### src/rtl/fire_expand1_sched_if.sv
// Handshake/bus bundle between the fire4/fire5 expand-1x1 scheduler and its
// surroundings (squeeze stages, MAC array, weight ROM, ofm RAM).
interface fire_expand1_sched_if #(
   parameter int CW = 5,
   parameter int PW = 10
);
   logic          fire4_start;
   logic          fire5_start;
   logic          out_ready;
   logic          ram_feedback;
   logic          fire4_en;
   logic          fire5_en;
   logic          mac_en;
   logic          mac_clr;
   logic [CW-1:0] rom_addr;
   logic [PW-1:0] ifm_pix;
   logic          ofm_sample;
   logic [PW-1:0] ofm_pix;
   logic          fire4_done;
   logic          fire5_done;
   logic          busy;

   modport master (
      output fire4_start, fire5_start, out_ready, ram_feedback,
      input  fire4_en, fire5_en, mac_en, mac_clr, rom_addr, ifm_pix,
             ofm_sample, ofm_pix, fire4_done, fire5_done, busy
   );

   modport slave (
      input  fire4_start, fire5_start, out_ready, ram_feedback,
      output fire4_en, fire5_en, mac_en, mac_clr, rom_addr, ifm_pix,
             ofm_sample, ofm_pix, fire4_done, fire5_done, busy
   );
endinterface

### src/rtl/fire_expand1_sched.sv
// Arbiter/sequencer granting the shared expand-1x1 MAC array to fire4 or fire5
// and walking channel/pixel addresses for the granted layer.
//
//  state     | meaning
//  ----------+------------------------------------------------------------
//  S_IDLE    | no layer granted; grant a pending request (fire4 first)
//  S_RUN     | issue (pix, ch) addresses; pixel boundary waits on out_ready
//  S_DRAIN   | MAC pipeline flush, final ofm_sample, no new addresses
//  S_WAIT_FB | layer computed; wait for the ofm RAM acknowledge
module fire_expand1_sched #(
   parameter int CHIN    = 32,
   parameter int WOUT    = 32,
   parameter int MAC_LAT = 2
) (
   input  logic                clk,
   input  logic                rst,
   fire_expand1_sched_if.slave bus
);
   localparam int CW = $clog2(CHIN);
   localparam int PW = $clog2(WOUT * WOUT);
   localparam int DW = (MAC_LAT > 1) ? $clog2(MAC_LAT) : 1;
   localparam logic [CW-1:0] CH_LAST   = CW'(CHIN - 1);
   localparam logic [PW-1:0] PIX_LAST  = PW'(WOUT * WOUT - 1);
   localparam logic [DW-1:0] DRAIN_TOP = DW'(MAC_LAT - 1);

   typedef enum logic [1:0] {
      S_IDLE,
      S_RUN,
      S_DRAIN,
      S_WAIT_FB
   } state_t;

   state_t        state_q, state_d;
   logic          layer_q, layer_d;   // 0 = fire4, 1 = fire5
   logic [CW-1:0] ch_q, ch_d;
   logic [PW-1:0] pix_q, pix_d;
   logic [DW-1:0] drain_q, drain_d;
   logic          pend4_q, pend4_d;
   logic          pend5_q, pend5_d;
   logic          done4_q, done4_d;
   logic          done5_q, done5_d;

   logic [MAC_LAT-1:0] samp_q;
   logic [PW-1:0]      spix_q [MAC_LAT];

   logic busy_c;
   logic acc4, acc5, p4, p5;
   logic mac_en_c, issue_last, advance;
   logic do_grant, grant_l;

   assign busy_c = (state_q != S_IDLE);

   always_ff @(posedge clk or negedge rst) begin
      if (!rst) begin
         state_q <= S_IDLE;
         layer_q <= 1'b0;
         ch_q    <= '0;
         pix_q   <= '0;
         drain_q <= '0;
         pend4_q <= 1'b0;
         pend5_q <= 1'b0;
         done4_q <= 1'b0;
         done5_q <= 1'b0;
      end else begin
         state_q <= state_d;
         layer_q <= layer_d;
         ch_q    <= ch_d;
         pix_q   <= pix_d;
         drain_q <= drain_d;
         pend4_q <= pend4_d;
         pend5_q <= pend5_d;
         done4_q <= done4_d;
         done5_q <= done5_d;
      end
   end

   always_comb begin
      state_d    = state_q;
      layer_d    = layer_q;
      ch_d       = ch_q;
      pix_d      = pix_q;
      drain_d    = drain_q;
      done4_d    = done4_q;
      done5_d    = done5_q;
      mac_en_c   = 1'b0;
      issue_last = 1'b0;
      advance    = 1'b0;
      do_grant   = 1'b0;
      grant_l    = 1'b0;

      // A start counts only for a layer that is neither pending, running nor done;
      // it is visible to the grant logic in the same cycle it arrives.
      acc4    = bus.fire4_start && !pend4_q && !done4_q && !(busy_c && !layer_q);
      acc5    = bus.fire5_start && !pend5_q && !done5_q && !(busy_c && layer_q);
      p4      = pend4_q || acc4;
      p5      = pend5_q || acc5;
      pend4_d = p4;
      pend5_d = p5;

      case (state_q)
         S_IDLE: begin
            if (p4 || p5) begin
               do_grant = 1'b1;
               grant_l  = !p4;
            end
         end
         S_RUN: begin
            advance = (ch_q != '0) || bus.out_ready;
            if (advance) begin
               mac_en_c = 1'b1;
               if (ch_q == CH_LAST) begin
                  issue_last = 1'b1;
                  ch_d       = '0;
                  pix_d      = pix_q + PW'(1);
                  if (pix_q == PIX_LAST) begin
                     state_d = S_DRAIN;
                     drain_d = DRAIN_TOP;
                  end
               end else begin
                  ch_d = ch_q + CW'(1);
               end
            end
         end
         S_DRAIN: begin
            mac_en_c = 1'b1;
            if (drain_q == '0) begin
               state_d = S_WAIT_FB;
               if (layer_q) done5_d = 1'b1;
               else         done4_d = 1'b1;
            end else begin
               drain_d = drain_q - DW'(1);
            end
         end
         S_WAIT_FB: begin
            if (bus.ram_feedback) begin
               if (layer_q ? p4 : p5) begin
                  do_grant = 1'b1;
                  grant_l  = !layer_q;
               end else begin
                  state_d = S_IDLE;
               end
            end
         end
         default: state_d = S_IDLE;
      endcase

      if (do_grant) begin
         state_d = S_RUN;
         layer_d = grant_l;
         ch_d    = '0;
         pix_d   = '0;
         if (grant_l) pend5_d = 1'b0;
         else         pend4_d = 1'b0;
      end
   end

   // Fixed-latency tag pipe: marks the cycle the accumulator holds a complete pixel.
   always_ff @(posedge clk or negedge rst) begin
      if (!rst) begin
         samp_q <= '0;
         for (int i = 0; i < MAC_LAT; i++) spix_q[i] <= '0;
      end else begin
         samp_q[0] <= issue_last;
         spix_q[0] <= pix_q;
         for (int i = 1; i < MAC_LAT; i++) begin
            samp_q[i] <= samp_q[i-1];
            spix_q[i] <= spix_q[i-1];
         end
      end
   end

   assign bus.busy       = busy_c;
   assign bus.fire4_en   = busy_c && !layer_q;
   assign bus.fire5_en   = busy_c && layer_q;
   assign bus.mac_en     = mac_en_c;
   assign bus.rom_addr   = (state_q == S_RUN) ? ch_q  : '0;
   assign bus.ifm_pix    = (state_q == S_RUN) ? pix_q : '0;
   assign bus.ofm_sample = samp_q[MAC_LAT-1];
   assign bus.mac_clr    = samp_q[MAC_LAT-1];
   assign bus.ofm_pix    = samp_q[MAC_LAT-1] ? spix_q[MAC_LAT-1] : '0;
   assign bus.fire4_done = done4_q;
   assign bus.fire5_done = done5_q;
endmodule

### src/flat_wrapper.sv
// flat-port wrapper written by rule: the top's interface ports become plain ports
module fire_expand1_sched_flat 
#(
   parameter int CHIN    = 32,
   parameter int WOUT    = 32,
   parameter int MAC_LAT = 2
)
  (clk, rst, bus_fire4_start, bus_fire5_start, bus_out_ready, bus_ram_feedback, bus_fire4_en, bus_fire5_en, bus_mac_en, bus_mac_clr, bus_rom_addr, bus_ifm_pix, bus_ofm_sample, bus_ofm_pix, bus_fire4_done, bus_fire5_done, bus_busy);
  fire_expand1_sched_if #(.CW((5)), .PW((10))) bus_i ();
  input  logic clk;
  input  logic rst;
  input wire logic [$bits(bus_i.fire4_start)-1:0] bus_fire4_start;
  input wire logic [$bits(bus_i.fire5_start)-1:0] bus_fire5_start;
  input wire logic [$bits(bus_i.out_ready)-1:0] bus_out_ready;
  input wire logic [$bits(bus_i.ram_feedback)-1:0] bus_ram_feedback;
  output wire logic [$bits(bus_i.fire4_en)-1:0] bus_fire4_en;
  output wire logic [$bits(bus_i.fire5_en)-1:0] bus_fire5_en;
  output wire logic [$bits(bus_i.mac_en)-1:0] bus_mac_en;
  output wire logic [$bits(bus_i.mac_clr)-1:0] bus_mac_clr;
  output wire logic [$bits(bus_i.rom_addr)-1:0] bus_rom_addr;
  output wire logic [$bits(bus_i.ifm_pix)-1:0] bus_ifm_pix;
  output wire logic [$bits(bus_i.ofm_sample)-1:0] bus_ofm_sample;
  output wire logic [$bits(bus_i.ofm_pix)-1:0] bus_ofm_pix;
  output wire logic [$bits(bus_i.fire4_done)-1:0] bus_fire4_done;
  output wire logic [$bits(bus_i.fire5_done)-1:0] bus_fire5_done;
  output wire logic [$bits(bus_i.busy)-1:0] bus_busy;
  assign bus_i.fire4_start = bus_fire4_start;
  assign bus_i.fire5_start = bus_fire5_start;
  assign bus_i.out_ready = bus_out_ready;
  assign bus_i.ram_feedback = bus_ram_feedback;
  assign bus_fire4_en = bus_i.fire4_en;
  assign bus_fire5_en = bus_i.fire5_en;
  assign bus_mac_en = bus_i.mac_en;
  assign bus_mac_clr = bus_i.mac_clr;
  assign bus_rom_addr = bus_i.rom_addr;
  assign bus_ifm_pix = bus_i.ifm_pix;
  assign bus_ofm_sample = bus_i.ofm_sample;
  assign bus_ofm_pix = bus_i.ofm_pix;
  assign bus_fire4_done = bus_i.fire4_done;
  assign bus_fire5_done = bus_i.fire5_done;
  assign bus_busy = bus_i.busy;
  fire_expand1_sched #(.CHIN(CHIN), .WOUT(WOUT), .MAC_LAT(MAC_LAT)) u_core (.clk(clk), .rst(rst), .bus(bus_i));
endmodule
### config.mk
export PLATFORM = asap7
export DESIGN_NAME = fire_expand1_sched_flat
export DESIGN_NICKNAME = d
export VERILOG_FILES = /design/src/rtl/fire_expand1_sched_if.sv /design/src/rtl/fire_expand1_sched.sv /design/src/flat_wrapper.sv
export SDC_FILE = /design/constraint.sdc
export NUM_CORES = 1
export LEC_CHECK = 0
export CORE_ASPECT_RATIO = 0.75
export CORE_MARGIN = 2.5
export CORE_UTILIZATION = 50
export CORNER = TC
export CTS_CLUSTER_DIAMETER = 8
export DETAILED_ROUTE_END_ITERATION = 10
export DONT_BUFFER_PORTS = 1
export GPL_TIMING_DRIVEN = 0
export MAX_ROUTING_LAYER = M5
export PLACE_DENSITY = 0.68
export SLEW_MARGIN = 30
export SYNTH_ARGS = -nofsm -noshare
export SYNTH_HDL_FRONTEND = slang
export SYNTH_SLANG_ARGS = --single-unit
### constraint.sdc
# times in ps, capacitances in fF
create_clock -name clk -period 560 [get_ports clk]
set_input_delay 112 -clock clk [delete_from_list [all_inputs] [get_ports clk]]
set_output_delay 112 -clock clk [all_outputs]
set_load 0.5 [all_outputs]
==> results of run 1 <==
-- power groups by stage --
stage | registers [W] | clock network (W) | logic (W)
after floorplan | 0.000103 | 0 | 0.0000622
after global placement | 0.000105 | 0 | 0.0000692
after detailed placement | 0.000105 | 0 | 0.0000700
after CTS | 0.000103 | 0.0000449 | 0.0000701
after global routing | 0.000104 | 0.0000471 | 0.0000738
final | 0.000103 | 0.0000441 | 0.0000689
-- synthesized netlist by cell type (all sizes together) --
library cell / number
AND2: 11
AND3: 24
AND4: 2
AO21: 5
AO32: 1
AOI21: 1
AOI211: 1
AOI22: 1
BUF: 9
DFFASRHQN: 45
INV: 31
NAND2: 12
NOR2: 16
OA21: 2
OA33: 1
OAI21: 6
OR2: 4
OR3: 5
OR4: 10
OR5: 1
TIEHI: 1
XNOR2: 5
-- cell type report --
type	count	area share, %
flip-flops and latches	45	50.6
multi-input cells	108	31.4
tie cells	45	5.84
well taps	48	4.15
inverters	31	4.02
plain buffers	9	2.25
clock buffers	6	1.69
-- per-stage QoR --
step	std cells	util, %	worst slack (ps)	area (um^2)
CTS	292	58.7	168	33.7
detailed placement	286	57.7	233	33.1
global placement	286	57.7	234	33.1
finish	292	58.7	169	33.7
global route	292	58.7	158	33.7
floorplan	238	-	252	31.7
-- metal layers --
| layer | track usage [%] | up-vias | part of all wire [%] |
|---|---|---|---|
| M1 | - | 671 | - |
| M2 | 8.12 | 966 | 36 |
| M3 | 7.94 | 81 | 49 |
| M4 | 1.99 | 33 | 8.2 |
| M5 | 1.48 | 0 | 5.9 |
| M6 | - | 0 | 0 |
| M7 | - | - | 0 |
-- path summary, 6_finish.rpt --
| kind | end | cells past startpoint |
|---|---|---|
| max | bus_mac_en | 5 |
| min | u_core.pend4_q$_DFF_PN0_ | 0 |
| max reg2reg | u_core.pix_q[8]$_DFFE_PN0P_ | 5 |
| min reg2reg | u_core.spix_q[2]$_DFF_PN0_ | 1 |
| max in group asynchronous | u_core.ch_q[4]$_DFFE_PN0P_ | 0 |
| min in group clk | u_core.spix_q[2]$_DFF_PN0_ | 1 |
-- cell families (layout without fill, tap and decap cells) --
logic type	after synthesis	count (layout)
buffers and inverters	40	46
other	1	45
DFF	45	45
AOI/OAI and AO/OA	18	18
xor gates and xnor gates	5	5
and+or+nand+nor	85	85
-- cells in the final DEF (no fill, tap or decap) --
cell,synthesis,final
AND2x2,10,10
AND2x4,1,1
AND3x1,24,24
AND4x1,2,2
AO21x1,5,5
AO32x1,1,1
AOI211x1,1,1
AOI21x1,1,1
AOI22x1,1,1
BUFx10,0,1
BUFx2,6,11
BUFx3,2,2
BUFx6f,1,1
DFFASRHQNx1,45,45
INVx1,31,31
NAND2x1,12,12
NOR2x1,16,16
OA21x2,2,2
OA33x2,1,1
OAI21x1,6,6
OR2x2,4,4
OR3x1,5,5
OR4x1,10,10
OR5x1,1,1
TIEHIx1,1,45
XNOR2x1,3,3
XNOR2x2,2,2
-- sequential cells by signal, summed over array words and instances (netlist names) --
name                   cells
u_core.layer_q             1
u_core.pix_q              10
u_core.pend4_q             1
u_core.state_q             2
u_core.spix_q             20
u_core.samp_q              2
u_core.bus.fire5_done      1
u_core.ch_q                5
u_core.bus.fire4_done      1
u_core.pend5_q             1
u_core.drain_q             1
==> reports/metrics.csv, run 1 <==
metric;value;unit
FILL cells;350;
clock slew at reported path FFs;37;ps
Psw;0.0000794;W
CP Capture Type;output pin;
cell taking the most area after synthesis;DFFASRHQNx1;
DRC Markers;0;
Worst-Skew Late Latency;54;ps
Reg2Reg Launch Point;u_core.ch_q[1]$_DFFE_PN0P_;
Inserted Clock Buffers;5;
endpoints failing setup;0;
Slew Limit Headroom;71.2;%
critical path, cell by cell;BUFx2 > INVx1 > NAND2x1 > OR2x2 > OAI21x1;
Vias;1751;
final slew viol count;0;
worst vdd rail ir drop;1.47;mV
die area;163;um^2
HP Class;in2async;
wire length on M2;191;um
global-route wire length before repair;827;um
crit start category;flop;
Placer Congestion;0.583;
M4 routed WL;43;um
first-pass iteration count of the detailed router;4;
core region area;57.4;um^2
Cells after Synth;194;
max-cap viol count;0;
Bufs and invs on worst path;2;
complex-gate fraction of the synthesized area;6.85;%
Setup Fix Bufs, Post-CTS;0;
H-tree levels;2;
initial core utilization;51.9;%
total congestion overflow;0;
vias in the first global route;1654;
DP Wirelength;415;um
Int Pwr;0.000136;W
status;finished clean;
post-CTS sizing;0;
IO buf count;0;
Die Height;11.7;um
R2R setup slack;249;ps
CP startpoint;u_core.state_q[0]$_DFFE_PN0P_;
setup_tns;0;ps
Simple-Gate Fraction of Synth Area;25.8;%
fin crit period;391;ps
footprint of the multi-input gates;10.6;um^2
Adder-Cell Fraction of Synth Area;0;%
post-synthesis xor/xnor area fraction;2.84;%
Max Freq;2560;MHz
Post-Syn Area;29.8;um^2
sequential fraction of the synthesis area;57.2;%
largest family of logic cells by synthesized area;simple AND/OR/NAND/NOR gates;
Reg power frac;47.6;%
CTS tree;done;
CTS root buffer;BUFx2;
FP Rows;24;
library cells used by synthesis;26;
Post-DRT Antenna Nets;0;
die width;13.9;um
top-area cell type share of the netlist area;57.2;%
CP max stage cell;DFFASRHQNx1;
synth warn;1;
routed vias/inst;6.00;
clock power share;20.5;%
Power Total;0.000215;W
final hold viol count;0;
largest net degree at the start of global routing;46;
#FFs+latches synth;45;
clk_skew;5.23;ps
GRT Total Usage;5.21;%
flip-flop and latch area;17.1;um^2
Sw Share;36.9;%
largest stage delay on the critical path;59;ps
Leak;20.7;nW
clk buf depth;2;
Iter 0 DRT Violations;36;
post-cts hold buffer count;0;
WL final;524;um
worst endpoint required time;448;ps
layout cell share with drive strength beyond 1;14.3;%
Hold WS;27.0;ps
CP Max Fanout;10;
M3 WL;257;um
WP data arrival;279;ps
clk sinks;45;
Final period util;69.8;%
ant diodes;0;
layout net count;251;
Area contributors post-synth;DFFASRHQNx1 (57%), AND3x1 (7.0%), NOR2x1 (4.7%);
RSZ-0062 raised after global routing;no;
combinational share of power;32.0;%
Cell Pwr Density;6390;nW/um^2
Layout area overhead;13.1;%
WS Path Type;reg2out;
Crit path max-delay family;simple AND/OR/NAND/NOR gates;
post-synthesis area per instance;0.154;um^2
drt wl/cell;1.79;um
# IOs;39;
Worst-Margin Slew;92.1;ps
No activity file was read; power rests on OpenSTA's default activity.
==> inputs of run 2 (changes only) <==
==> constraint.sdc (replaced) <==
# times in ps, capacitances in fF
create_clock -name clk -period 380 [get_ports clk]
set_input_delay 76 -clock clk [delete_from_list [all_inputs] [get_ports clk]]
set_output_delay 76 -clock clk [all_outputs]
set_load 0.5 [all_outputs]
==> run 2 against run 1 <==
Compared with the run above:
- clock skew hardly changed
- critical path depth stayed put
- sequential cell count stayed put
- die area stayed put
- hold slack better by 15 ps
- combinational power is 51% higher
- final area is 0.22% higher
- count of clock-buffer cells in the layout stayed put
- core utilization is 0.13 points higher
- first-iteration DRC count is 2.8% lower
- register-to-register slack worse by 180 ps
- power is 49% higher
- critical path type unchanged
- critical endpoint unchanged
- highest routed layer unchanged
==> reports/metrics.csv, run 2 (synthesis results as in run 1) <==
metric;value;unit;change
Setup Fix Bufs, Post-CTS;0;;unchanged
ant diodes;0;;unchanged
Reg2Reg Launch Point;u_core.ch_q[1]$_DFFE_PN0P_;;unchanged
Leak;20.8;nW;was 20.7 nW
most frequent cells in the layout;DFFASRHQNx1 (45), TIEHIx1 (45), INVx1 (31);;unchanged
CP startpoint;u_core.state_q[0]$_DFFE_PN0P_;;unchanged
status;finished clean;;unchanged
Worst-Skew Late Latency;54;ps;about the same
vias in the first global route;1661;;was 1654
fin crit period;355;ps;
worst endpoint required time;304;ps;was 448 ps
first-pass iteration count of the detailed router;4;;unchanged
CP max stage cell;DFFASRHQNx1;;unchanged
Hold Path Depth;3;;
RSZ-0062 raised after global routing;no;;unchanged
Core Util, Final;58.8;%;was 58.7%
Cell Pwr Density;9480;nW/um^2;was 6390 nW/um^2
CP Capture Type;output pin;;unchanged
clk_skew;5.20;ps;was 5.23 ps
Inserted Clock Buffers;5;;unchanged
HP Class;in2reg;;was in2async
H-tree levels;2;;unchanged
final slew viol count;0;;unchanged
Setup WS post-layout;24.6;ps;was 169 ps
CTS root buffer;BUFx2;;unchanged
Max Freq;2810;MHz;
Post-DRT Antenna Nets;0;;unchanged
Hold Startpoint;bus_fire5_start;;
GRT Total Usage;5.21;%;about the same
Placer Congestion;0.583;;unchanged
routed vias/inst;6.03;;was 6.00
Layout area overhead;13.3;%;was 13.1%
final hold viol count;0;;unchanged
endpoints failing setup;0;;unchanged
largest stage delay on the critical path;59;ps;about the same
CP Max Fanout;10;;unchanged
FP Rows;24;;unchanged
Die Height;11.7;um;unchanged
Worst-Margin Slew;198;ps;was 92.1 ps
Regs by FF count;u_core.spix_q (20), u_core.pix_q (10), u_core.ch_q (5);;unchanged
R2R setup slack;69;ps;was 249 ps
DRC Markers;0;;unchanged
worst vdd rail ir drop;2.16;mV;was 1.47 mV
layout cell share with drive strength beyond 1;14.7;%;was 14.3%
IO buf count;0;;unchanged
layout net count;252;;was 251
critical path, cell by cell;BUFx2 > INVx1 > NAND2x1 > OR2x2 > OAI21x1;;unchanged
max FFs per register;20;;unchanged
FILL cells;352;;was 350
WS Path Type;reg2out;;unchanged
clock slew at reported path FFs;37;ps;about the same
fin cells;293;;was 292
crit start category;flop;;unchanged
initial core utilization;51.9;%;unchanged
total congestion overflow;0;;unchanged
CTS tree;done;;unchanged
Final period util;93.5;%;
RR Endpoint;u_core.pix_q[8]$_DFFE_PN0P_;;unchanged
clk sinks;45;;unchanged
global-route wire length before repair;827;um;unchanged
Post-Place Cells;286;;unchanged
FF-to-FF path depth;5;;unchanged
Iter 0 DRT Violations;35;;was 36
Vias;1768;;was 1751
clk buf depth;2;;unchanged
Worst Hold End;u_core.pend5_q$_DFF_PN0_;;
WP data arrival;279;ps;about the same
# IOs;39;;unchanged
die area;163;um^2;unchanged
largest net degree at the start of global routing;46;;unchanged
die width;13.9;um;unchanged
drt wl/cell;1.79;um;about the same
pre-CTS setup slack;75.2;ps;was 233 ps
DP Wirelength;415;um;unchanged
max-cap viol count;0;;unchanged
largest register by flop count;u_core.spix_q;;unchanged
Slew Limit Headroom;38.2;%;was 71.2%
core region area;57.4;um^2;unchanged
WL final;525;um;was 524 um
setup_tns;0;ps;unchanged
run 2: cell types whose count changed in the layout (fill, tap and decap cells not counted):
cell,delta
BUFx2,+1
run 2: repair_timing:
item	in CTS	in global routing
resized for setup	0	0
endpoints found under the hold margin	45	0
hold buffers	1	0
run 2: cell type report:
| cell class | count | area, um^2 | area share, % |
|---|---|---|---|
| inverter | 31 | 1.36 | 4.02 |
| clock buffer | 6 | 0.569 | 1.68 |
| buffer | 9 | 0.758 | 2.25 |
| multi-input combinational | 108 | 10.6 | 31.3 |
| sequential | 45 | 17.1 | 50.5 |
| tap | 48 | 1.40 | 4.15 |
| timing repair buffer | 1 | 0.0729 | 0.216 |
| tie | 45 | 1.97 | 5.83 |
run 2: routing by layer:
layer / routed length (um) / global-route usage [%] / up-vias
M2: 191 / 8.08 / 977
M5: 31 / 1.48 / 0
M7: 0 / - / -
M4: 45 / 1.99 / 33
M6: 0 / - / 0
M3: 256 / 7.96 / 85
M1: - / - / 673
run 2: how the worst max path moves through the flow:
stage	end	slack (ps)	cells past startpoint
after global placement	u_core.pix_q[9]$_DFFE_PN0P_	76	6
after floorplan	u_core.pix_q[9]$_DFFE_PN0P_	85	7
final	bus_mac_en	25	5
after CTS	bus_mac_en	24	5
after global routing	bus_mac_en	14	5
after detailed placement	u_core.pix_q[9]$_DFFE_PN0P_	75	7
run 2: where the power goes:
| part | switching, W | leakage [nW] | internal (W) |
|---|---|---|---|
| Sequential | 0.0000235 | 6.88 | 0.000128 |
| Clock | 0.0000404 | 0.648 | 0.0000246 |
| Combinational | 0.0000556 | 13.2 | 0.0000485 |
run 2: critical path, delay by kind of cell (launching register included):
family,cells,cell delay [ps]
compound gates,1,12
buf+inv,2,57
flops,1,59
simple gates,2,94
run 2: stage by stage:
| step | power (W) | instance area, um^2 | hold WS (ps) |
|---|---|---|---|
| global placement | 0.000256 | 33.1 | 46.8 |
| global route | 0.000334 | 33.8 | 40.1 |
| floorplan | 0.000243 | 31.7 | 46.6 |
| finish | 0.000320 | 33.8 | 42.4 |
| CTS | 0.000324 | 33.8 | 41.5 |
| detailed placement | 0.000258 | 33.1 | 46.9 |
==> inputs of run 3 (changes only) <==
--- a/config.mk
+++ b/config.mk
@@ -7,15 +7,16 @@
 export LEC_CHECK = 0
 export CORE_ASPECT_RATIO = 0.75
 export CORE_MARGIN = 2.5
-export CORE_UTILIZATION = 50
+export CORE_UTILIZATION = 30
 export CORNER = TC
+export CTS_BUF_LIST = BUFx4_ASAP7_75t_R
 export CTS_CLUSTER_DIAMETER = 8
 export DETAILED_ROUTE_END_ITERATION = 10
 export DONT_BUFFER_PORTS = 1
 export GPL_TIMING_DRIVEN = 0
 export MAX_ROUTING_LAYER = M5
-export PLACE_DENSITY = 0.68
 export SLEW_MARGIN = 30
 export SYNTH_ARGS = -nofsm -noshare
 export SYNTH_HDL_FRONTEND = slang
 export SYNTH_SLANG_ARGS = --single-unit
+export TNS_END_PERCENT = 100
==> run 3 against run 2 <==
Compared with the run above:
- count of clock-buffer cells in the layout is 1 lower
- highest routed layer unchanged
- non-clock buffer count is 2 higher
- largest cell class unchanged
- register-to-register slack improved by 2 ps
- via count is 0.85% higher
==> reports/metrics.csv, run 3 (synthesis results as in run 1) <==
metric;value;unit;change
status;finished clean;;unchanged
Inserted Clock Buffers;5;;unchanged
DRC Markers;0;;unchanged
routed vias/inst;5.73;;was 6.03
R2R setup slack;71;ps;was 69 ps
FP Rows;31;;was 24
CP Max Fanout;10;;unchanged
GRT Total Usage;4.10;%;was 5.21%
largest stage delay on the critical path;58;ps;was 59 ps
Vias;1783;;was 1768
Bufs and invs on worst path;2;;unchanged
drt wl/cell;1.82;um;was 1.79 um
core region area;95.8;um^2;was 57.4 um^2
die area;225;um^2;was 163 um^2
worst endpoint required time;304;ps;about the same
WS Path Type;reg2out;;unchanged
fin crit period;359;ps;was 355 ps
DP Wirelength;441;um;was 415 um
vias in the first global route;1634;;was 1661
final hold viol count;0;;unchanged
Power Total;0.000338;W;was 0.000320 W
clock slew at reported path FFs;29;ps;was 37 ps
max FFs per register;20;;unchanged
Regs by FF count;u_core.spix_q (20), u_core.pix_q (10), u_core.ch_q (5);;unchanged
crit start category;flop;;unchanged
final slew viol count;0;;unchanged
cell area after layout;35.0;um^2;was 33.8 um^2
clk_skew;3.69;ps;was 5.20 ps
die width;16.5;um;was 13.9 um
Final period util;94.6;%;was 93.5%
H-tree levels;2;;unchanged
max-cap viol count;0;;unchanged
CP max stage cell;DFFASRHQNx1;;unchanged
post-CTS sizing;0;;unchanged
most frequent cells in the layout;DFFASRHQNx1 (45), TIEHIx1 (45), INVx1 (31);;unchanged
Iter 0 DRT Violations;26;;was 35
Setup Fix Bufs, Post-CTS;0;;unchanged
clk buf depth;2;;unchanged
setup_tns;0;ps;unchanged
layout cell share with drive strength beyond 1;16.1;%;was 14.7%
# IOs;39;;unchanged
Die Height;13.6;um;was 11.7 um
FILL cells;456;;was 352
Worst-Skew Late Latency;59;ps;was 54 ps
Core Util, Final;36.5;%;was 58.8%
critical path, cell by cell;BUFx2 > INVx1 > NAND2x1 > OR2x2 > OAI21x1;;unchanged
largest register by flop count;u_core.spix_q;;unchanged
Max Freq;2780;MHz;was 2810 MHz
CTS root buffer;BUFx4;;was BUFx2
WP data arrival;283;ps;was 279 ps
Placer Congestion;0.551;;was 0.583
ant diodes;0;;unchanged
CP Capture Type;output pin;;unchanged
Leak;21.9;nW;was 20.8 nW
initial core utilization;31.1;%;was 51.9%
IO buf count;0;;unchanged
Post-DP Area;33.5;um^2;was 33.1 um^2
Post-DRT Antenna Nets;0;;unchanged
global-route wire length before repair;869;um;was 827 um
Cell Pwr Density;9670;nW/um^2;was 9480 nW/um^2
first-pass iteration count of the detailed router;4;;unchanged
Crit path max-delay family;simple AND/OR/NAND/NOR gates;;unchanged
Layout area overhead;17.3;%;was 13.3%
RSZ-0062 raised after global routing;no;;unchanged
HP Class;in2async;;was in2reg
layout net count;254;;was 252
worst vdd rail ir drop;2.68;mV;was 2.16 mV
clk sinks;45;;unchanged
Worst-Margin Slew;93.5;ps;was 198 ps
WL final;567;um;was 525 um
endpoints failing setup;0;;unchanged
Slew Limit Headroom;70.8;%;was 38.2%
total congestion overflow;0;;unchanged
CTS tree;done;;unchanged
largest net degree at the start of global routing;46;;unchanged
-- run 3: cell count changes in the layout (fill, tap and decap cells not counted) --
cell	previous run	this run
BUFx10	1	0
INVx6	0	2
BUFx4	0	5
INVx4	0	1
BUFx12f	0	2
BUFx2	12	7
-- run 3: repair_timing --
action,4_1_cts,5_1_grt
endpoints found under the hold margin,45,0
hold buffers,1,0
endpoints found under the setup margin,0,0
-- run 3: cell type report --
type                       instances  area (um^2)  share of cell area (%)
buffer                             9        0.758                    2.17
timing repair buffer               3        0.598                    1.71
sequential                        45         17.1                    48.8
tie                               45         1.97                    5.63
inverter                          31         1.36                    3.88
clock buffer                       5        0.510                    1.46
tap                               62         1.81                    5.17
multi-input combinational        108         10.6                    30.3
clock inverter                     3        0.321                   0.917
-- run 3: power breakdown --
part / switching [W] / internal [W] / total, W
Combinational: 0.0000561 / 0.0000499 / 0.000106
Clock: 0.0000516 / 0.0000291 / 0.0000806
Sequential: 0.0000236 / 0.000128 / 0.000151
Total: 0.000131 / 0.000207 / 0.000338
-- run 3: stage by stage --
stage               setup WS (ps)  instances  hold WS, ps
floorplan                    85.5        238         46.6
global placement             75.4        300         46.8
detailed placement           76.1        300         46.9
CTS                          18.4        309         40.3
global route                 7.30        311         3.02
finish                       20.6        311         6.47
-- run 3: path summary, 6_finish.rpt --
| path | startpoint | cells after the start | end |
|---|---|---|---|
| worst max-delay path | u_core.state_q[0]$_DFFE_PN0P_ | 5 | bus_mac_en |
| worst min-delay path | rst | 1 | u_core.pend5_q$_DFF_PN0_ |
| worst max register to register | u_core.ch_q[1]$_DFFE_PN0P_ | 5 | u_core.pix_q[8]$_DFFE_PN0P_ |
| worst min register to register | u_core.samp_q[0]$_DFF_PN0_ | 1 | u_core.samp_q[1]$_DFF_PN0_ |
| max in group asynchronous | rst | 3 | u_core.spix_q[1]$_DFF_PN0_ |
| min in group clk | bus_ram_feedback | 2 | u_core.state_q[1]$_DFFE_PN0P_ |
-- run 3: per-layer routing --
layer  part of all wire (%)  wire, um  global-route usage [%]
M7                        0         0                       -
M6                        0         0                       -
M2                       41       233                    7.01
M4                       16        90                    2.69
M5                      2.1        12                   0.719
M3                       41       231                    5.15
